$ cat src/rtl/csa_pkg.sv
// Sizing helpers shared by the carry-save reduction pipeline.
package csa_pkg;

   localparam int unsigned MAX_OPS = 8;
   localparam int unsigned MIN_OPS = 3;

   // Operand count remaining after lvl levels of 3:2 compression.
   function automatic int unsigned csa_count(input int unsigned n, input int unsigned lvl);
      int unsigned c;
      c = n;
      for (int unsigned i = 0; i < lvl; i++)
         if (c > 2) c = c - c / 3;
      return c;
   endfunction

   function automatic int unsigned csa_levels(input int unsigned n);
      int unsigned c;
      int unsigned l;
      c = n;
      l = 0;
      for (int unsigned i = 0; i < MAX_OPS; i++)
         if (c > 2) begin
            c = c - c / 3;
            l++;
         end
      return l;
   endfunction

   // Bit offset of level lvl inside a bus that concatenates levels 0..lvl-1.
   function automatic int unsigned csa_offset(input int unsigned n, input int unsigned lvl,
                                              input int unsigned w);
      int unsigned o;
      o = 0;
      for (int unsigned i = 0; i < lvl; i++)
         o += csa_count(n, i) * w;
      return o;
   endfunction

endpackage

$ cat src/rtl/csa_stage.sv
// One registered 3:2 reduction level; leftover operands pass through unchanged.
module csa_stage
   import csa_pkg::*;
#(
   parameter int unsigned N_IN  = 3,
   parameter int unsigned OW    = 8,
   parameter int unsigned TAG_W = 4
) (
   input  logic                                  clk,
   input  logic                                  rst,
   input  logic                                  en,
   input  logic [N_IN*OW-1:0]                    in_vec,
   input  logic                                  in_valid,
   input  logic [TAG_W-1:0]                      in_tag,
   input  logic                                  in_signed,
   output logic [csa_count(N_IN, 1)*OW-1:0]      out_vec,
   output logic                                  out_valid,
   output logic [TAG_W-1:0]                      out_tag,
   output logic                                  out_signed
);

   localparam int unsigned NT = N_IN / 3;
   localparam int unsigned NO = csa_count(N_IN, 1);

   logic [NO*OW-1:0] nxt;

   for (genvar t = 0; t < NT; t++) begin : g_tri
      logic [OW-1:0] s;
      logic [OW-1:0] c;
      logic          unused_c_msb;

      for (genvar i = 0; i < OW; i++) begin : g_bit
         full_adder u_fa (
            .a    (in_vec[(3*t)*OW + i]),
            .b    (in_vec[(3*t+1)*OW + i]),
            .cin  (in_vec[(3*t+2)*OW + i]),
            .s    (s[i]),
            .cout (c[i])
         );
      end

      // Carry weight is doubled; the bit leaving the MSB is discarded (mod 2^OW).
      assign nxt[(2*t)*OW +: OW]   = s;
      assign nxt[(2*t+1)*OW +: OW] = {c[OW-2:0], 1'b0};
      assign unused_c_msb          = c[OW-1];
   end

   for (genvar r = 0; r < N_IN % 3; r++) begin : g_pass
      assign nxt[(2*NT+r)*OW +: OW] = in_vec[(3*NT+r)*OW +: OW];
   end

   always_ff @(posedge clk) begin
      if (rst) begin
         out_valid  <= 1'b0;
         out_vec    <= '0;
         out_tag    <= '0;
         out_signed <= 1'b0;
      end else if (en) begin
         out_valid  <= in_valid;
         out_vec    <= nxt;
         out_tag    <= in_tag;
         out_signed <= in_signed;
      end
   end

endmodule

$ cat src/rtl/full_adder.sv
// Single-bit full adder cell used by the carry-save compressors.
module full_adder (
   input  logic a,
   input  logic b,
   input  logic cin,
   output logic s,
   output logic cout
);

   assign s    = a ^ b ^ cin;
   assign cout = (a & b) | (a & cin) | (b & cin);

endmodule

$ cat src/rtl/csa_reduce_pipe.sv
// Pipelined multi-operand adder: extension register, LEVELS carry-save levels, registered CPA.
module csa_reduce_pipe
   import csa_pkg::*;
#(
   parameter int unsigned WIDTH     = 16,
   parameter int unsigned NUM_OPS   = 4,
   parameter int unsigned TAG_W     = 4,
   parameter int unsigned OUT_WIDTH = WIDTH + $clog2(NUM_OPS)
) (
   input  logic                     clk,
   input  logic                     rst,
   input  logic                     in_valid,
   output logic                     in_ready,
   input  logic [NUM_OPS*WIDTH-1:0] in_ops,
   input  logic                     in_signed,
   input  logic [TAG_W-1:0]         in_tag,
   output logic                     out_valid,
   input  logic                     out_ready,
   output logic [OUT_WIDTH-1:0]     out_sum,
   output logic [TAG_W-1:0]         out_tag
);

   localparam int unsigned LEVELS = csa_levels(NUM_OPS);
   localparam int unsigned BASE   = NUM_OPS * OUT_WIDTH;
   localparam int unsigned BUS_W  = csa_offset(NUM_OPS, LEVELS + 1, OUT_WIDTH) - BASE;
   localparam int unsigned FO     = csa_offset(NUM_OPS, LEVELS, OUT_WIDTH) - BASE;

   logic                 en;
   logic [BASE-1:0]      ext;
   logic [BASE-1:0]      front;
   logic                 f_valid;
   logic [TAG_W-1:0]     f_tag;
   logic                 f_sgn;
   logic [BUS_W-1:0]     bus;
   logic                 s_valid [LEVELS];
   logic [TAG_W-1:0]     s_tag   [LEVELS];
   logic                 s_sgn   [LEVELS];
   logic                 unused_sgn;

   assign en       = !out_valid || out_ready;
   assign in_ready = en;

   always_comb begin
      ext = '0;
      for (int unsigned k = 0; k < NUM_OPS; k++) begin
         ext[k*OUT_WIDTH +: OUT_WIDTH] =
            {{(OUT_WIDTH-WIDTH){in_signed & in_ops[k*WIDTH + WIDTH - 1]}}, in_ops[k*WIDTH +: WIDTH]};
      end
   end

   always_ff @(posedge clk) begin
      if (rst) begin
         f_valid <= 1'b0;
         front   <= '0;
         f_tag   <= '0;
         f_sgn   <= 1'b0;
      end else if (en) begin
         f_valid <= in_valid;
         front   <= ext;
         f_tag   <= in_tag;
         f_sgn   <= in_signed;
      end
   end

   // Level l's vectors occupy a fixed slice of bus; widths shrink level by level.
   for (genvar l = 0; l < LEVELS; l++) begin : g_lvl
      localparam int unsigned NI = csa_count(NUM_OPS, l);
      localparam int unsigned NO = csa_count(NUM_OPS, l + 1);
      localparam int unsigned OO = csa_offset(NUM_OPS, l + 1, OUT_WIDTH) - BASE;

      logic [NI*OUT_WIDTH-1:0] v_in;
      logic                    i_valid;
      logic [TAG_W-1:0]        i_tag;
      logic                    i_sgn;

      if (l == 0) begin : g_src
         assign v_in    = front;
         assign i_valid = f_valid;
         assign i_tag   = f_tag;
         assign i_sgn   = f_sgn;
      end else begin : g_src
         localparam int unsigned IO = csa_offset(NUM_OPS, l, OUT_WIDTH) - BASE;
         assign v_in    = bus[IO +: NI*OUT_WIDTH];
         assign i_valid = s_valid[l-1];
         assign i_tag   = s_tag[l-1];
         assign i_sgn   = s_sgn[l-1];
      end

      csa_stage #(
         .N_IN  (NI),
         .OW    (OUT_WIDTH),
         .TAG_W (TAG_W)
      ) u_stage (
         .clk        (clk),
         .rst        (rst),
         .en         (en),
         .in_vec     (v_in),
         .in_valid   (i_valid),
         .in_tag     (i_tag),
         .in_signed  (i_sgn),
         .out_vec    (bus[OO +: NO*OUT_WIDTH]),
         .out_valid  (s_valid[l]),
         .out_tag    (s_tag[l]),
         .out_signed (s_sgn[l])
      );
   end

   assign unused_sgn = s_sgn[LEVELS-1];

   always_ff @(posedge clk) begin
      if (rst) begin
         out_valid <= 1'b0;
         out_sum   <= '0;
         out_tag   <= '0;
      end else if (en) begin
         out_valid <= s_valid[LEVELS-1];
         out_sum   <= bus[FO +: OUT_WIDTH] + bus[FO+OUT_WIDTH +: OUT_WIDTH];
         out_tag   <= s_tag[LEVELS-1];
      end
   end

endmodule

$ cat config.mk
export PLATFORM = ihp-sg13g2
export DESIGN_NAME = csa_reduce_pipe
export DESIGN_NICKNAME = d
export VERILOG_FILES = /design/src/rtl/csa_pkg.sv /design/src/rtl/csa_stage.sv /design/src/rtl/full_adder.sv /design/src/rtl/csa_reduce_pipe.sv
export SDC_FILE = /design/constraint.sdc
export NUM_CORES = 1
export LEC_CHECK = 0
export BUFFER_PORTS_ARGS = -buffer_cell sg13g2_buf_2
export CAP_MARGIN = 20
export CELL_PAD_IN_SITES_DETAIL_PLACEMENT = 1
export CELL_PAD_IN_SITES_GLOBAL_PLACEMENT = 1
export CORE_MARGIN = 17
export CORE_UTILIZATION = 50
export DETAILED_ROUTE_END_ITERATION = 16
export HOLD_SLACK_MARGIN = 0.15
export PLACE_DENSITY_LB_ADDON = 0.1
export SYNTH_ARGS = -nofsm -noshare
export SYNTH_HDL_FRONTEND = slang
export SYNTH_SLANG_ARGS = --single-unit
$ cat constraint.sdc
create_clock -name clk -period 4.5 [get_ports clk]
set_input_delay 0.45 -clock clk [delete_from_list [all_inputs] [get_ports clk]]
set_output_delay 0.45 -clock clk [all_outputs]
set_load 0.01 [all_outputs]
# After elaboration in Yosys (flattened, before gate mapping)
# Index checks and enable logic that the tools add are counted.
# totals
regBits	196
inputBits	73
output_inout_bits	24
# classes
reduce_logical	2
addsub	1
bitwise	241
# op_table
cell	count
AND 1 bit	104
bitwise XOR 1 bit	71
bitwise OR 1 bit	66
adder 18 bit	1
zero test 1 bit	1
logical OR 1 bit	1

# Longest topological paths before layout
# Gate-level depths: netlist of the first run.
# logic_depth
depth_word	3
ltp_mapped	12
depth_no_buf	10

# Modules after synthesis
# A second synthesis of the first run with hierarchy kept.
# hier_totals
hier_cells	1190
hier_area_um2	19441.3
# by_module_without_submodules
module	cells_per_inst	area_per_inst_um2	instances	seq_area_each_um2
csa_reduce_pipe	570	9013.9	1	4751.9
csa_stage at g_lvl[0].u_stage	259	4877.1	1	2890.3
csa_stage at g_lvl[1].u_stage	181	3656.0	1	2008.5
full_adder	5	52.6	36	0.0

# Worst setup path after synthesis of the first run
# OpenSTA, ideal clock, no wires.
# synth_timing
path_type	register -> register
startpoint	register g_lvl[1].u_stage.out_vec[2]
endpoint	register out_sum[17]
setup_slack_ns	3.028
required_time_ns	4.381
setup_ns	0.119
stages_incl_launch_ff	12
arrival_time_ns	1.353
synth_period_minus_slack_ns	1.472
path_cell_list	dfrbpq_1 > or2_1 > a221oi_1 > o21ai_1 > buf_4 > and2_2 > a221oi_1 > nor4_1 > nor3_2 > a21o_2 > nand4_1 > nor2b_1
# synth_between
elab_chain_cells	1
# synth_rtl
item	line_no	text
start: declaration	csa_stage.sv:16	output logic [csa_count(N_IN, 1)*OW-1:0] out_vec,
start signal: assignment	csa_stage.sv:60	out_vec <= nxt;
adder 18 bit	csa_reduce_pipe.sv:117	out_sum <= bus[FO +: OUT_WIDTH] + bus[FO+OUT_WIDTH +: OUT_WIDTH];
end signal: assignment	csa_reduce_pipe.sv:117	
end: declaration	csa_reduce_pipe.sv:19	output logic [OUT_WIDTH-1:0] out_sum,
# No other way between the ends.
# A chain may end at the register's enable or synchronous reset.

# Worst setup path in the final report of the first run
# layout_timing
startpoint	register out_valid
endpoint	output port in_ready
# layout_between
elab_chain_cells	2
# layout_rtl
item	line_no	text
start: declaration	csa_reduce_pipe.sv:17	output logic out_valid,
start signal: assignment	csa_reduce_pipe.sv:116	out_valid <= s_valid[LEVELS-1];
zero test 1 bit	csa_reduce_pipe.sv:40	assign en = !out_valid || out_ready;
logical OR 1 bit	csa_reduce_pipe.sv:40	
end: declaration	csa_reduce_pipe.sv:13	output logic in_ready,
# No other way between the ends.

==> results of run 1 <==
cell families after synthesis:
family                    count (synthesis)
buffers and inverters                    85
xor gates and xnor gates                 99
other                                     1
and+or+nand+nor                         379
AOI/OAI and AO/OA                       318
DFF                                     192
cell usage after synthesis:
cell type and instances:
nand2_1 306, a21oi_1 220, dfrbpq_1 192, xnor2_1 90, o21ai_1 80, buf_1 68
nor2_1 32, nor3_1 10, nand3_1 9, xor2_1 9, inv_1 8, a21o_1 7
a221oi_1 7, and2_1 5, buf_4 5, buf_2 4, or3_1 4, nor2b_1 3
a22oi_1 2, nor3_2 2, nor4_1 2, or2_1 2, a21o_2 1, a21oi_2 1
and2_2 1, and3_1 1, nand4_1 1, nor2_2 1, tiehi 1
critical path, cell delays in order, from the launching register on:
cell	delay (ns)
dfrbpq_1	0.19
nor2b_1	0.25
inv_1	0.16
buf_1	0.19
buf_1	0.17
buf_2	0.13
area by class of cell:
| class | count | area [um^2] | area share |
|---|---|---|---|
| flip-flops and latches | 192 | 9410 | 0.445 |
| repair buffers | 185 | 1520 | 0.0718 |
| multi-input cells | 796 | 7270 | 0.344 |
| inverters | 8 | 43.5 | 0.00206 |
| clock buffers | 49 | 1500 | 0.0712 |
| tie cells | 192 | 1390 | 0.0659 |
metrics by stage:
| stage | worst slack [ns] | hold slack [ns] |
|---|---|---|
| detailed placement | 2.44 | 0.281 |
| floorplan | 3.03 | 0.270 |
| finish | 2.59 | 0.250 |
| global placement | 2.52 | 0.280 |
| global route | 2.38 | 0.202 |
| CTS | 2.53 | 0.223 |
sequential cells by signal (all words and copies together) (netlist names):
| register | flops |
|---|---|
| f_tag | 4 |
| g_lvl.u_stage.out_vec | 86 |
| f_valid | 1 |
| out_valid | 1 |
| g_lvl.u_stage.out_valid | 2 |
| out_sum | 18 |
| out_tag | 4 |
| g_lvl.u_stage.out_tag | 8 |
| front | 68 |
worst min-delay path by stage:
stage / start / end / slack [ns] / depth (start not counted)
5_1_grt: in_ops[56] / front[62] / 0.20 / 3
4_1_cts: in_ops[57] / front[63] / 0.22 / 3
3_3_place_gp: g_lvl[1].u_stage.out_valid / out_valid / 0.28 / 2
3_5_place_dp: g_lvl[1].u_stage.out_valid / out_valid / 0.28 / 2
2_1_floorplan: g_lvl[1].u_stage.out_valid / out_valid / 0.27 / 2
6_report: in_ops[56] / front[62] / 0.25 / 3
metal layers:
layer / share of wire / GRT usage
Metal5: 0 / 0
Metal2: 0.55 / 0.246
Metal4: 0.014 / 0
Metal3: 0.44 / 0.155
power breakdown:
group	internal, uW	switching, uW
clock	1050	525
combinational	112	140
sequential	2430	66.3
==> flow_summary.json, run 1 <==
{
  "cts_tree": "built",
  "core_mm2": 0.0337,
  "placed_cells": 1373,
  "synth_xor_area_frac": 0.0829,
  "reg2reg_from": "g_lvl[1].u_stage.out_vec[1]",
  "cts.sinks": 192,
  "p_leak_uw": 0.752,
  "grt_overflow_total": 0,
  "violations": "max-fanout violations",
  "drv_cap": 0,
  "vias_per_cell": 5.53,
  "final_common_cell": "nand2_1",
  "die_height_um": 220,
  "synth_compound_area_frac": 0.171,
  "n_antenna_cell": 0,
  "nFillCells": 2232,
  "synth_cell_types": 29,
  "drv_fanout": 1,
  "dieWidth_um": 220,
  "antenna_left": 0,
  "gr-usage-all-layers": 0.0979,
  "grt_max_degree": 17,
  "die_area_mm2": 0.0485,
  "fin_crit_ns": 1.91,
  "cp_data_required_time_ns": 4.05,
  "cts_max_level": 5,
  "cp-endpoint": "in_ready",
  "critPathLaunchType": "flip-flop",
  "syn_inst": 1074,
  "hold_viol_final": 0,
  "drive_gt1_frac": 0.106,
  "wl_metal4_um": 480,
  "nWellTaps": 0,
  "timing.setup.critical_path_class": "flip-flop to output pin",
  "drv_slew": 0,
  "fin_setup_tns_ns": 0,
  "grt_pass1_wl_mm": 56.1,
  "endpoint_kind": "output pin",
  "yosys.area.top_type": "dfrbpq_1",
  "placed_cell_area_mm2": 0.0196,
  "synthesis.area_mm2": 0.0173,
  "muxShareOfSynthArea": 0,
  "rows": 48,
  "cts_resized": 0,
  "synth_top_area_share": 0.543,
  "total_power_uw": 4330,
  "timing.final.crit_share": 0.424,
  "postCtsSetupRepairBufs": 0,
  "drtIter0Drc": 288,
  "hp-class": "primary input to flip-flop",
  "final_cells": 1422,
  "fin_util": 0.627,
  "yosysWarnings": 1,
  "synth.avg_cell_area_um2": 16.1,
  "initial_core_util": 0.514,
  "crit_arrival_ns": 1.46,
  "wl_mm": 34.8,
  "worst_pin_slew_ns": 0.363,
  "first_pass_iters": 6,
  "worst_slew_margin_rel": 0.855,
  "cts_hold_buf": 0,
  "routedWlPerCell_um": 24.5,
  "rrSetupSlack_ns": 2.61,
  "synth-seq-cells": 192,
  "final_area_mm2": 0.0211,
  "clock_skew_ns": 0.0170,
  "synth.area.top_cells": "dfrbpq_1 (54%), nand2_1 (13%), a21oi_1 (12%), xnor2_1 (7.5%), o21ai_1 (4.2%)",
  "areaGrowthSynthToFinish_pct": 22.0,
  "drt-metal2-wl_mm": 19.1,
  "rsz0062_at_grt": "false",
  "cp_max_fo": 7,
  "globalplace.congestion": 0.511,
  "startpoint": "out_valid",
  "num_vias": 7869,
  "status": "finished with violations",
  "power_density_mw_per_mm2": 205,
  "synth_simple_gate_area_frac": 0.165,
  "route.metal3.wl_mm": 15.3,
  "reg2reg_to": "out_sum[15]",
  "numCtsBuffers": 49,
  "grt_pass1_vias": 8744,
  "synth_comb_area_leader": "compound AO/OA/AOI/OAI gates",
  "drc": 0,
  "clk_pin_slew_ns": 0.03,
  "pin_count": 97,
  "clk_latency_ns": 0.38,
  "rr_worst_depth": 10,
  "place.port_buffers": 96,
  "final_nets": 1497,
  "ys_seq_area_frac": 0.543,
  "dp_hpwl_mm": 26.7,
  "finalSetupViolations": 0,
  "vdd_drop_max_mv": 4.64,
  "final_cell_mix": "nand2_1 (306), a21oi_1 (220), dfrbpq_1 (192), tiehi (192), buf_2 (96)",
  "antenna_found_initial": 0,
  "max_freq_mhz": 524,
  "clockBufferDepth": 3,
  "root_buffer": "buf_8"
}
Note: power is estimated with default switching activity, not from simulation.
==> run 2: changes to the inputs <==
--- a/config.mk
+++ b/config.mk
@@ -10,7 +10,7 @@
 export CELL_PAD_IN_SITES_DETAIL_PLACEMENT = 1
 export CELL_PAD_IN_SITES_GLOBAL_PLACEMENT = 1
 export CORE_MARGIN = 17
-export CORE_UTILIZATION = 50
+export CORE_UTILIZATION = 43
 export DETAILED_ROUTE_END_ITERATION = 16
 export HOLD_SLACK_MARGIN = 0.15
 export PLACE_DENSITY_LB_ADDON = 0.1
==> constraint.sdc (replaced) <==
create_clock -name clk -period 1.6 [get_ports clk]
set_input_delay 0.16 -clock clk [delete_from_list [all_inputs] [get_ports clk]]
set_output_delay 0.16 -clock clk [all_outputs]
set_load 0.01 [all_outputs]
==> flow_summary.json, run 2 (synthesis gave the netlist of run 1 again) <==
{
  "status": "finished with violations",
  "violations": "max-fanout violations, negative setup slack",
  "top_regs": "g_lvl.u_stage.out_vec x86, front x68, out_sum x18",
  "grt_overflow_total": 0,
  "final_cell_mix": "nand2_1 (305), a21oi_1 (216), tiehi (192)",
  "root_buffer": "buf_8",
  "hold_path.startpoint": "f_valid",
  "die_height_um": 235,
  "initial_core_util": 0.440,
  "antenna_left": 0,
  "drv_cap": 0,
  "rows": 52,
  "cp_data_required_time_ns": 1.85,
  "nFillCells": 2597,
  "worst_pin_slew_ns": 0.269,
  "drc": 0,
  "cts.sinks": 192,
  "fin_ws_ns": -0.0151,
  "hp-class": "flip-flop to flip-flop",
  "endpoint_kind": "flip-flop",
  "critPathLaunchType": "flip-flop",
  "globalplace.congestion": 0.504,
  "p_leak_uw": 1.02,
  "metal4_usage": 0.000474,
  "crit_arrival_ns": 1.87,
  "whs_ns": 0.291,
  "regMostFlops": "g_lvl.u_stage.out_vec",
  "fin_util": 0.585,
  "n_antenna_cell": 0,
  "largest_reg_flops": 86,
  "dieWidth_um": 235,
  "grt_util_metal2": 0.223,
  "nWellTaps": 0,
  "finalSetupViolations": 3,
  "placed_cells": 1403,
  "routedWlPerCell_um": 23.6,
  "pin_count": 97,
  "drv_slew": 0,
  "use_metal3": 0.142,
  "first_pass_iters": 4,
  "final_common_cell": "nand2_1",
  "fin_crit_ns": 1.62,
  "num_vias": 8192,
  "hold_viol_final": 0,
  "vias_per_cell": 5.28,
  "dp_hpwl_mm": 26.7,
  "antenna_found_initial": 0,
  "cts_max_level": 5,
  "grt_max_degree": 17,
  "clk_pin_slew_ns": 0.03,
  "timing.setup.critical_path_class": "flip-flop to flip-flop",
  "cts_tree": "built",
  "core_mm2": 0.0393,
  "areaGrowthSynthToFinish_pct": 32.8,
  "final_nets": 1627,
  "clock_skew_ns": 0.00496,
  "placed_cell_area_mm2": 0.0199,
  "grt_pass1_vias": 9169,
  "startpoint": "g_lvl[1].u_stage.out_vec[24]",
  "gr-usage-all-layers": 0.0893,
  "vdd_drop_max_mv": 51.0,
  "drive_gt1_frac": 0.128,
  "final_cells": 1552,
  "place.port_buffers": 96,
  "max_freq_mhz": 619,
  "timing.final.crit_share": 1.01,
  "drtIter0Drc": 352,
  "final_area_mm2": 0.0230,
  "cp_max_fo": 4,
  "grt_pass1_wl_mm": 58.3,
  "numCtsBuffers": 49,
  "busiest_layer": "Metal2",
  "die_area_mm2": 0.0551,
  "drv_fanout": 1,
  "reg2reg_from": "g_lvl[1].u_stage.out_vec[24]",
  "clk_latency_ns": 0.37,
  "wl_mm": 36.7,
  "power_density_mw_per_mm2": 536,
  "rsz0062_at_grt": "true",
  "worst_slew_margin_rel": 0.893,
  "clockBufferDepth": 3
}
-- run 2: cell types whose count changed in the layout (fill, tap and decap cells not counted), sizes merged --
cell         delta
buf            +48
dlygate4sd3    +82
-- run 2: path summary, 6_finish.rpt --
kind	cells past startpoint	end	slack (ns)
setup reg to reg	11	out_sum[17]	-0.02
setup / recovery	11	out_sum[17]	-0.02
hold reg to reg	2	f_valid	0.29
hold / removal	2	f_valid	0.29
-- run 2: final cells by class --
cell class / instances / area [um^2] / share of cell area
flip-flops and latches: 192 / 9420 / 0.409
multi-input cells: 796 / 7340 / 0.319
repair buffers: 315 / 3310 / 0.144
clock buffers: 49 / 1500 / 0.0654
tie cells: 192 / 1390 / 0.0605
inverters: 8 / 45.4 / 0.00197
-- run 2: critical path, stage by stage, from the launching register on --
cell and delay, ns:
dfrbpq_2 0.19, a22oi_1 0.09, o21ai_1 0.11, a221oi_1 0.25
nor2_2 0.11, a221oi_1 0.17, nor4_2 0.09, nor3_2 0.18
buf_1 0.12, o21ai_1 0.05, nand4_1 0.05, nor2b_1 0.09
-- run 2: timing repair --
action	in CTS	in global routing
pin swaps	6	33
hold buffers	81	1
endpoints found under the setup margin	5	17
setup buffers	4	16
endpoints found under the hold margin	80	1
gates resized for setup	2	25
-- run 2: routing by layer --
layer | vias up | routed length, um
Metal5 | - | 0
Metal4 | 0 | 494
Metal3 | 64 | 16000
Metal2 | 3630 | 20200
Metal1 | 4498 | -
-- run 2: power breakdown --
| group | internal (uW) | switching, uW |
|---|---|---|
| Clock | 2970 | 1480 |
| Combinational | 439 | 429 |
| Sequential | 6840 | 178 |
| Total | 10200 | 2090 |
-- run 2: metrics by stage --
stage	power, uW	TNS (ns)	worst slack (ns)
3_5_place_dp	7790	-0.131	-0.0552
4_1_cts	12400	-0.0162	-0.00937
5_1_grt	12800	-0.544	-0.110
3_3_place_gp	7760	0	0.00948
2_1_floorplan	7500	0	0.128
6_report	12300	-0.0260	-0.0151
==> run 3: changes to the inputs <==
--- a/config.mk
+++ b/config.mk
@@ -6,14 +6,14 @@
 export NUM_CORES = 1
 export LEC_CHECK = 0
 export BUFFER_PORTS_ARGS = -buffer_cell sg13g2_buf_2
-export CAP_MARGIN = 20
 export CELL_PAD_IN_SITES_DETAIL_PLACEMENT = 1
 export CELL_PAD_IN_SITES_GLOBAL_PLACEMENT = 1
 export CORE_MARGIN = 17
-export CORE_UTILIZATION = 43
+export CORE_UTILIZATION = 44
 export DETAILED_ROUTE_END_ITERATION = 16
 export HOLD_SLACK_MARGIN = 0.15
 export PLACE_DENSITY_LB_ADDON = 0.1
 export SYNTH_ARGS = -nofsm -noshare
 export SYNTH_HDL_FRONTEND = slang
+export SYNTH_HIERARCHICAL = 1
 export SYNTH_SLANG_ARGS = --single-unit
==> flow_summary.json, run 3 <==
{
  "dp_hpwl_mm": 25.9,
  "p_leak_uw": 1.15,
  "finalSetupViolations": 0,
  "drc": 0,
  "worst_slew_margin_rel": 0.908,
  "grt_overflow_total": 0,
  "power_frac_comb": 0.072,
  "drv_slew": 0,
  "rr_worst_depth": 11,
  "synthesis.area_mm2": 0.0192,
  "routedWlPerCell_um": 21.5,
  "hp-class": "primary input to flip-flop",
  "top_regs": "g_lvl.u_stage/out_vec x88, front x68, out_sum x18",
  "final_common_cell": "nand2_1",
  "cts_max_level": 5,
  "placed_cell_area_mm2": 0.0211,
  "final_cells": 1635,
  "p_sw_uw": 2100,
  "n_antenna_cell": 0,
  "pin_count": 97,
  "switching_share": 0.169,
  "fin_crit_ns": 1.56,
  "cp_slowest_stage_delay_ns": 0.22,
  "num_vias": 8460,
  "whs_path_depth": 5,
  "clockBufferDepth": 3,
  "rrSetupSlack_ns": 0.04,
  "clk_latency_ns": 0.38,
  "worst_pin_slew_ns": 0.231,
  "clk_pin_slew_ns": 0.03,
  "largest_reg_flops": 88,
  "fin_util": 0.563,
  "fin_setup_tns_ns": 0,
  "power_density_mw_per_mm2": 519,
  "grt_max_degree": 17,
  "cp_cell_sequence": "a21oi_2, o21ai_1, a21oi_1, a21o_1, a221oi_1, buf_2, a21oi_2, a221oi_1, buf_2, nor2_1, nor4_2",
  "rows": 54,
  "vias_per_cell": 5.17,
  "cpLargestDelayFamily": "compound AO/OA/AOI/OAI gates",
  "die_height_um": 243,
  "reg2reg_from": "g_lvl[1].u_stage/out_vec[25]",
  "placed_cells": 1506,
  "rsz0062_at_grt": "true",
  "endpoint_kind": "flip-flop",
  "cp_slowest_cell": "dfrbpq_2",
  "gr-usage-all-layers": 0.0811,
  "p_int_uw": 10300,
  "path_depth": 11,
  "hold_viol_final": 0,
  "cp_max_fo": 6,
  "critPathLaunchType": "flip-flop",
  "numCtsBuffers": 49,
  "grt_pass1_vias": 9380,
  "vdd_drop_max_mv": 14.7,
  "yosysWarnings": 41,
  "drtIter0Drc": 272,
  "status": "finished with violations",
  "wl_mm": 35.2,
  "final_cell_mix": "nand2_1 (255), a21oi_1 (195), tiehi (194)",
  "clkPwrFrac": 0.360,
  "crit_arrival_ns": 1.81,
  "pre_cts_ws_ns": -0.0887,
  "hold_path.startpoint": "out_ready",
  "drive_gt1_frac": 0.145,
  "antenna_left": 0,
  "cts_tree": "built",
  "globalplace.congestion": 0.508,
  "timing.setup.critical_path_class": "flip-flop to flip-flop",
  "violations": "max-fanout violations",
  "areaGrowthSynthToFinish_pct": 24.8,
  "drv_fanout": 1,
  "regMostFlops": "g_lvl.u_stage/out_vec",
  "syn_inst": 1172,
  "worst_hold_path.endpoint": "out_sum[2]",
  "reg2reg_to": "out_sum[17]",
  "grt_pass1_wl_mm": 57.6,
  "first_pass_iters": 4,
  "place.port_buffers": 96,
  "max_freq_mhz": 641,
  "antenna_found_initial": 0,
  "seqPwrFrac": 0.568,
  "die_area_mm2": 0.0589,
  "initial_core_util": 0.451,
  "nWellTaps": 0,
  "drv_cap": 0,
  "timing.final.crit_share": 0.975,
  "dieWidth_um": 243,
  "root_buffer": "buf_8",
  "synth.avg_cell_area_um2": 16.4,
  "clock_skew_ns": 0.0191,
  "core_mm2": 0.0425,
  "cp_data_required_time_ns": 1.85,
  "final_area_mm2": 0.0239,
  "fin_ws_ns": 0.0396,
  "cts.sinks": 194,
  "path_buf_inv": 2,
  "final_nets": 1708
}
## run 3: worst register-to-register path, stage by stage, from the launching register on
cell,delay [ns]
dfrbpq_2,0.22
a21oi_2,0.07
o21ai_1,0.15
a21oi_1,0.08
a21o_1,0.14
a221oi_1,0.14
buf_2,0.12
a21oi_2,0.07
a221oi_1,0.15
buf_2,0.13
nor2_1,0.05
nor4_2,0.10
## run 3: how the worst max path moves through the flow
| stage | startpoint | to | slack [ns] |
|---|---|---|---|
| final | g_lvl[1].u_stage/out_vec[25] | out_sum[17] | 0.04 |
| after CTS | g_lvl[1].u_stage/out_vec[7] | out_sum[17] | 0.009 |
| after floorplan | g_lvl[1].u_stage/out_vec[20] | out_sum[17] | 0.008 |
| after global placement | g_lvl[1].u_stage/out_vec[20] | out_sum[17] | -0.04 |
| after detailed placement | g_lvl[1].u_stage/out_vec[20] | out_sum[17] | -0.09 |
| after global routing | g_lvl[1].u_stage/out_vec[25] | out_sum[17] | -0.04 |
## run 3: per-stage QoR
stage                     total power, uW  hold WS, ns
after global routing                12800        0.153
after floorplan                      7650        0.269
after detailed placement             7890        0.289
after global placement               7850        0.280
final                               12400        0.193
after CTS                           12500        0.244
## run 3: layout make-up
| type | instances | area (um^2) |
|---|---|---|
| tie | 196 | 1420 |
| fill | 2874 | 18600 |
| clock buffer | 49 | 1500 |
| clock inverter | 2 | 10.9 |
| inverter | 11 | 65.3 |
| multi-input combinational | 884 | 8310 |
| timing repair buffer | 299 | 3100 |
| sequential | 194 | 9510 |
## run 3: metal layers
| metal | GRT usage | routed length (um) |
|---|---|---|
| Metal5 | 0 | 0 |
| Metal4 | 0 | 355 |
| Metal3 | 0.137 | 16300 |
| Metal2 | 0.192 | 18500 |
## run 3: power by group through the flow
stage / combinational, uW / sequential [uW] / clock [uW]
2_1_floorplan: 585 / 7070 / 0
3_3_place_gp: 758 / 7100 / 0
3_5_place_dp: 778 / 7110 / 0
4_1_cts: 891 / 7050 / 4560
5_1_grt: 1010 / 7080 / 4760
6_report: 894 / 7050 / 4470
## run 3: timing repair
action | in CTS | in global routing
hold buffers | 72 | 0
endpoints found under the setup margin | 3 | 8
pin swaps | 3 | 6
resized for setup | 5 | 9
setup buffers | 2 | 4
hold endpoints to repair | 82 | 0
